### src/rtl/alu_arb_pkg.sv
// Shared types and constants for the two-requester ALU arbiter.
package alu_arb_pkg;

    // Sequencer states: accept, strobe the datapath, wait its latency, return result.
    typedef enum logic [1:0] {
        IDLE  = 2'd0,
        ISSUE = 2'd1,
        WAIT  = 2'd2,
        RESP  = 2'd3
    } state_t;

    // Datapath op-select encoding.
    localparam logic OP_ADD = 1'b0;
    localparam logic OP_SUB = 1'b1;

    // Width of a down-counter that must hold lat-1; never narrower than one bit.
    function automatic int cnt_width(input int lat);
        return (lat <= 1) ? 1 : $clog2(lat);
    endfunction

endpackage

### src/rtl/alu_arbiter_rr_arb2.sv
// Combinational two-way round-robin: a lone requester always wins, and on
// contention the requester that did not win last time is chosen.
module rr_arb2 (
    input  logic [1:0] req,
    input  logic       last,
    output logic [1:0] gnt,
    output logic       gnt_id
);

    // Grant decode from the request pair and the previous winner.
    always_comb begin
        // NOTE: outputs get a default before the case so every path assigns them and no latch is inferred.
        gnt    = 2'b00;
        gnt_id = 1'b0;
        case (req)
            2'b01: begin
                gnt    = 2'b01;
                gnt_id = 1'b0;
            end
            2'b10: begin
                gnt    = 2'b10;
                gnt_id = 1'b1;
            end
            2'b11: begin
                if (last) begin
                    gnt    = 2'b01;
                    gnt_id = 1'b0;
                end else begin
                    gnt    = 2'b10;
                    gnt_id = 1'b1;
                end
            end
            default: begin
                gnt    = 2'b00;
                gnt_id = 1'b0;
            end
        endcase
    end

endmodule

### src/rtl/alu_arbiter.sv
// Shares one add/sub datapath between two requesters. One operation is in
// flight at a time: accept, strobe the datapath, wait its fixed latency,
// then hold the tagged result until the consumer takes it.
module alu_arbiter
    import alu_arb_pkg::*;
#(
    parameter int WIDTH   = 7,
    parameter int ALU_LAT = 1
) (
    input  logic             clk,
    input  logic             reset,

    input  logic             r0_valid,
    output logic             r0_ready,
    input  logic [WIDTH-1:0] r0_a,
    input  logic [WIDTH-1:0] r0_b,
    input  logic             r0_op,

    input  logic             r1_valid,
    output logic             r1_ready,
    input  logic [WIDTH-1:0] r1_a,
    input  logic [WIDTH-1:0] r1_b,
    input  logic             r1_op,

    output logic [WIDTH-1:0] A,
    output logic [WIDTH-1:0] B,
    output logic             OP,
    output logic             alu_start,
    input  logic [WIDTH:0]   alu_y,

    output logic             rsp_valid,
    input  logic             rsp_ready,
    output logic             rsp_id,
    output logic [WIDTH:0]   rsp_y,

    output logic             busy
);

    localparam int CNT_W = cnt_width(ALU_LAT);
    localparam logic [CNT_W-1:0] WAIT_LOAD = CNT_W'(ALU_LAT - 1);

    state_t           state;
    logic             last_grant;
    logic [CNT_W-1:0] wait_cnt;

    logic [1:0]       gnt;
    logic             gnt_id;
    logic             idle;
    logic             accept;
    logic [WIDTH-1:0] win_a;
    logic [WIDTH-1:0] win_b;
    logic             win_op;

    rr_arb2 u_rr (
        .req    ({r1_valid, r0_valid}),
        .last   (last_grant),
        .gnt    (gnt),
        .gnt_id (gnt_id)
    );

    // Ready is only offered while idle; outside IDLE both requesters are held off.
    assign idle     = (state == IDLE);
    assign r0_ready = idle & gnt[0];
    assign r1_ready = idle & gnt[1];
    assign accept   = r0_ready | r1_ready;
    assign busy     = ~idle;

    // Operands of whichever requester the arbiter picked this cycle.
    assign win_a  = gnt_id ? r1_a  : r0_a;
    assign win_b  = gnt_id ? r1_b  : r0_b;
    assign win_op = gnt_id ? r1_op : r0_op;

    // Sequencer FSM with registered datapath drive and response outputs.
    always_ff @(posedge clk) begin
        // NOTE: all state here is sequential, so it is written only with non-blocking assignments.
        if (reset) begin
            // NOTE: the operand and result registers are reset too, because their values are visible on output ports.
            state      <= IDLE;
            last_grant <= 1'b1;
            wait_cnt   <= '0;
            A          <= '0;
            B          <= '0;
            OP         <= OP_ADD;
            alu_start  <= 1'b0;
            rsp_valid  <= 1'b0;
            rsp_id     <= 1'b0;
            rsp_y      <= '0;
        end else begin
            alu_start <= 1'b0;
            unique case (state)
                IDLE: begin
                    if (accept) begin
                        A          <= win_a;
                        B          <= win_b;
                        OP         <= win_op;
                        rsp_id     <= gnt_id;
                        last_grant <= gnt_id;
                        alu_start  <= 1'b1;
                        state      <= ISSUE;
                    end
                end
                ISSUE: begin
                    wait_cnt <= WAIT_LOAD;
                    state    <= WAIT;
                end
                WAIT: begin
                    if (wait_cnt == '0) begin
                        rsp_y     <= alu_y;
                        rsp_valid <= 1'b1;
                        state     <= RESP;
                    end else begin
                        wait_cnt <= wait_cnt - 1'b1;
                    end
                end
                RESP: begin
                    if (rsp_ready) begin
                        rsp_valid <= 1'b0;
                        state     <= IDLE;
                    end
                end
                default: state <= IDLE;
            endcase
        end
    end

endmodule

### config.mk
export PLATFORM = asap7
export DESIGN_NAME = alu_arbiter
export DESIGN_NICKNAME = d
export VERILOG_FILES = /design/src/rtl/alu_arb_pkg.sv /design/src/rtl/alu_arbiter_rr_arb2.sv /design/src/rtl/alu_arbiter.sv
export SDC_FILE = /design/constraint.sdc
export NUM_CORES = 1
export LEC_CHECK = 0
export BUFFER_PORTS_ARGS = -buffer_cell BUFx4_ASAP7_75t_R
export CORE_ASPECT_RATIO = 0.6
export CORE_MARGIN = 1.2
export CORE_UTILIZATION = 48
export CORNER = TC
export CTS_CLUSTER_SIZE = 40
export DETAILED_ROUTE_END_ITERATION = 10
export GPL_TIMING_DRIVEN = 0
export MAX_ROUTING_LAYER = M5
export PLACE_DENSITY = 0.81
export SYNTH_ARGS = -nofsm -noshare
export SYNTH_HDL_FRONTEND = slang
export SYNTH_HIERARCHICAL = 1
export SYNTH_MINIMUM_KEEP_SIZE = 0
export SYNTH_SLANG_ARGS = --single-unit
### constraint.sdc
# times in ps, capacitances in fF
create_clock -name clk -period 260 [get_ports clk]
set_input_delay 26 -clock clk [delete_from_list [all_inputs] [get_ports clk]]
set_output_delay 26 -clock clk [all_outputs]
set_load 1 [all_outputs]
# --- Yosys cells after proc, flatten, opt, wreduce, memory -nomap -nowiden ---
# Index checks and enable logic that the tools add are counted.
classes:
  n_mux: 17
  add_sub_neg: 1
  bitwise_logic: 5
  eq_ne: 9
  n_reduce_logical: 8
op_table:
  columns: ["cell", "count"]
  rows:
  - ["$mux 7", 2]
  - ["$eq 2x2->1 const B", 4]
  - ["$mux 2", 4]
  - ["$pmux 2 s4", 1]
  - ["$mux 1", 6]
  - ["$pmux 1 s2", 3]
  - ["$pmux 2 s3", 1]
  - ["$reduce_and 3->1", 2]
  - ["$eq 2x1->1 const B", 2]
  - ["$ne 2x2->1 const B", 2]
  - ["$reduce_and 2->1", 2]
  - ["$reduce_bool 2->1", 2]
  - ["$and 1x1->1", 2]
  - ["$logic_not 2->1", 1]
  - ["$ne 2x1->1 const B", 1]
  - ["$not 1->1", 2]
  - ["$reduce_or 2->1", 1]
  - ["$or 1x1->1", 1]
  - ["$sub 1x1->1 const B", 1]
totals:
  register_bits: 30
  output_inout_bits: 29

# --- Longest topological paths before layout ---
logic_depth:
  ltp_word: 6
  mapped_depth: 7
  depth_no_buf: 5

# --- Modules after synthesis ---
# Netlist, hierarchy kept.
modules_own_cells:
  columns: ["mod", "cells_per_inst", "area_each_um2", "n_inst", "seq_area_each_um2"]
  rows:
  - ["alu_arbiter", 165, 19.756, 1, 8.456]
  - ["rr_arb2", 4, 0.350, 1, 0.000]

# --- Worst setup path before layout ---
# Ideal clock, no wire load.
synth_path:
  kind: "register to register"
  from: "register last_grant"
  to: "register A[3]"
  setup_time_ps: 6.8
  setup_slack_ps: 29.7
  stages_incl_launch_ff: 8
  arrival_ps: 223.5
  cell_sequence: "DFFHQNx1 -> INVx1 -> AOI21x1 -> BUFx2 -> OA211x2 -> BUFx6f -> OR2x2 -> OA211x2"
synth_between:
  elab_cells_between_ends: 9
synth_lines:
  columns: ["item", "line_no", "text"]
  rows:
  - ["start, declared", "alu_arbiter.sv:43", "logic last_grant;"]
  - ["start signal, assigned", "alu_arbiter.sv:97", "last_grant <= gnt_id;"]
  - ["$mux 1", "alu_arbiter_rr_arb2.sv:25", "if (last) begin"]
  - ["$pmux 1 s2", "alu_arbiter_rr_arb2.sv:15", "case (req)"]
  - ["net gnt_id", "alu_arbiter.sv:47", "logic gnt_id;"]
  - ["$mux 7", "alu_arbiter.sv:69", "assign win_a = gnt_id ? r1_a : r0_a;"]
  - ["end signal, assigned", "alu_arbiter.sv:93", "A <= win_a;"]
  - ["end, declared", "alu_arbiter.sv:25", "output logic [WIDTH-1:0] A,"]
# The timed path passes the listed nets, and every way through them passes these cells.
# A chain may end at the register's enable or synchronous reset.

# --- Worst setup path in the final report ---
layout_path:
  from: "register state[1]"
  to: "output port r0_ready"
layout_between:
  elab_chain_len: 2
layout_rtl:
  columns: ["item", "line_no", "text"]
  rows:
  - ["start, declared", "alu_arbiter.sv:42", "state_t state;"]
  - ["start signal, assigned", "alu_arbiter.sv:78", "state <= IDLE;"]
  - ["start signal, assigned", "alu_arbiter.sv:99", "state <= ISSUE;"]
  - ["start signal, assigned", "alu_arbiter.sv:104", "state <= WAIT;"]
  - ["$logic_not 2->1", "alu_arbiter.sv:62", "assign idle = (state == IDLE);"]
  - ["$and 1x1->1", "alu_arbiter.sv:63", "assign r0_ready = idle & gnt[0];"]
  - ["end, declared", "alu_arbiter.sv:14", "output logic r0_ready,"]
# No other way between the ends.

==> impl_metrics.toml <==
[place]
postPlaceCellArea_um2 = 28.4
dp_hpwl_um = 366
gp_congestion = 0.556
portBuffers = 71

[cts]
cts.sinks = 29
cts_buffer_depth = 2
clk_latency_ps = 50
htreeDepth = 2
cts.repair.resized = 0
cts.clk_slew.worst_paths_ps = 30
cts_buffers = 5
cts_root_buf = "BUFx2"
cts_tree = "done"

[worst_hold_path]
hold_end = "last_grant$_SDFFE_PP1P_"
hp-class = "in2reg"
worst_hold_startpoint = "reset"
hold_path_depth = 3

[floorplanning]
io_pins = 72
initial_core_util = 0.501
num_rows = 18
die-area_um2 = 79.7
core_area_um2 = 40.2
fp.dieW_um = 10.8
die_h_um = 7.41

[sta]
skew_ps = 4.65
rsz0062_at_grt = "false"
setup_viol = 0
hold_viol = 0
max_slew_margin = 0.821
fin_crit_sh = 0.949
tightest_slew_ps = 57.1
setup_tns_ps = 0
max_freq_mhz = 4050
min_period_ps = 247
report.final.slew_viol_count = 0

[yosys]
yosysMostFrequentCell = "INVx1"
synth_flop_cell = "DFFHQNx1"
ys_types = 15
synth_area_leader_cell = "DFFHQNx1"
synth.cells.most_frequent = "INVx1 (34), DFFHQNx1 (29), OA211x2 (25)"
async_flop_share = 0
synthCells = 169
ys_seq_elements = 29
synth_nets = 212
ys_warn_count = 33
syn_area_per_cell_um2 = 0.119
netlist_area_um2 = 20.1
yosysSeqAreaShare = 0.421
synthTopCellsByArea = "DFFHQNx1 (42%), OA211x2 (15%), AND2x2 (7.4%), AO21x1 (7.4%), INVx1 (7.4%)"
synth_top_area_share = 0.421

[drt]
wl_um = 459
avgRoutedWirePerCell_um = 1.60
drc = 0
vias = 1689
first_iter_violations = 37
m3_wirelength_um = 166
vias_per_cell = 5.89
wirelength_m2_um = 195
wl_m4_um = 58
drt-pass1-iter-count = 2
drtAntennaViolNets = 0

[critical_path]
cp-start-kind = "register"
cp_max_fo = 10
reg2reg_depth = 7
crit_path_end_kind = "output pin"
critical_path.max_stage_delay_ps = 76
crit_type = "reg2out"
crit_path_cell_trace = "BUFx2 -> AND3x1 -> BUFx4"
required_ps = 234
arrival_ps = 221
r2r_start = "last_grant$_SDFFE_PP1P_"
cpMaxStageDelayCell = "DFFHQNx1"
reg2reg_setup_slack_ps = 16
r2r_end = "A[2]$_SDFFE_PP0P_"

[cells_and_area]
multi_input_area_um2 = 9.14
drive_above_1_share = 0.622
seq_area_um2 = 8.46
area_growth_pct = 46.5
num_antenna_cells = 0
fin_area_um2 = 29.5
nFillCells = 230
nets = 293

[global_routing]
grt_pass1_wl_um = 742
grt_pass1_vias = 1661
track_usage = 0.0942
grt_max_degree = 11
grt_overflow_total = 0

[run_status]
outcome = "completed"

[pwr]
p_sw_w = 0.000111
ir_drop_mv = 4.19
leakage_nw = 28.9
comb_power_share = 0.378
internal-power_w = 0.000315
switching_share = 0.261
clockPowerShare = 0.224
power_per_cell_area_nw_per_um2 = 14400
seqPwrFrac = 0.398

[run]
maxCapViolCount = 0
state kept, by name, indices dropped and copies added (netlist names):
| name | cells |
|---|---|
| rsp_y | 8 |
| alu_start | 1 |
| OP | 1 |
| last_grant | 1 |
| state | 2 |
| B | 7 |
| A | 7 |
| rsp_id | 1 |
| rsp_valid | 1 |
layout make-up:
type / count / area share
Tap cell: 36 / 0.0356
Clock buffer: 8 / 0.0272
Sequential cell: 29 / 0.287
Inverter: 35 / 0.0525
Multi-Input combinational cell: 95 / 0.310
Timing Repair Buffer: 74 / 0.254
Buffer: 10 / 0.0327
critical path, delay by kind of cell, from the launching register on:
kind	cells	cell delay (ps)
DFF	1	76
buffers and inverters	2	66
and+or+nand+nor	1	28
worst max path at each step:
| stage | from | end | slack [ps] | cells after the start |
|---|---|---|---|---|
| after floorplan | last_grant$_SDFFE_PP1P_ | A[3]$_SDFFE_PP0P_ | 30 | 7 |
| after global placement | last_grant$_SDFFE_PP1P_ | B[4]$_SDFFE_PP0P_ | 16 | 7 |
| after detailed placement | last_grant$_SDFFE_PP1P_ | A[3]$_SDFFE_PP0P_ | 17 | 7 |
| after CTS | last_grant$_SDFFE_PP1P_ | r1_ready | 0.9 | 5 |
| after global routing | state[1]$_SDFFE_PP0P_ | r1_ready | 3 | 3 |
| final | state[1]$_SDFFE_PP0P_ | r0_ready | 13 | 3 |
routing by layer:
layer	GRT usage	share of wire
M7	-	0
M6	-	0
M5	0.0432	0.081
M4	0.0460	0.13
M3	0.110	0.36
M2	0.164	0.42
cells in the final DEF, fill, tap and decap left out:
cell / n
AND2x2: 17
AND3x1: 3
AO21x1: 17
AOI21x1: 1
BUFx10: 1
BUFx2: 12
BUFx3: 3
BUFx4: 71
BUFx4f: 2
BUFx6f: 3
DFFHQNx1: 29
INVx1: 34
INVx2: 1
NAND2x1: 2
OA211x2: 25
OA21x2: 5
OR2x2: 16
OR3x1: 9
through the flow:
step / worst slack, ps / cells / power [W] / hold WS, ps / util
after floorplan: 29.7 / 169 / 0.000274 / 31.7 / -
final: 13.4 / 287 / 0.000425 / 15.5 / 0.733
after detailed placement: 16.8 / 276 / 0.000336 / 57.5 / 0.707
after global routing: 2.84 / 287 / 0.000440 / 11.6 / 0.733
after global placement: 16.1 / 276 / 0.000335 / 57.3 / 0.707
after CTS: 0.916 / 285 / 0.000427 / 13.8 / 0.729
cell families (layout without fill, tap and decap cells):
| logic type | count (synthesis) | in the layout | share of synthesized area |
|---|---|---|---|
| compound gates | 48 | 48 | 0.250 |
| buf+inv | 45 | 127 | 0.125 |
| flops | 29 | 29 | 0.421 |
| simple gates | 47 | 47 | 0.204 |
power groups by stage:
stage                     registers, W  clock network (W)   logic, W
after global routing          0.000170           0.000100   0.000170
final                         0.000169          0.0000952   0.000161
after global placement        0.000175                  0   0.000160
after detailed placement      0.000175                  0   0.000160
after CTS                     0.000169          0.0000960   0.000161
after floorplan               0.000174                  0  0.0000999
what timing repair did:
action | in CTS | in global routing
endpoints found under the setup margin | 0 | 1
hold endpoints to repair | 1 | 0
setup buffers | 0 | 2
hold buffers | 1 | 0
No activity file was read; power rests on OpenSTA's default activity.
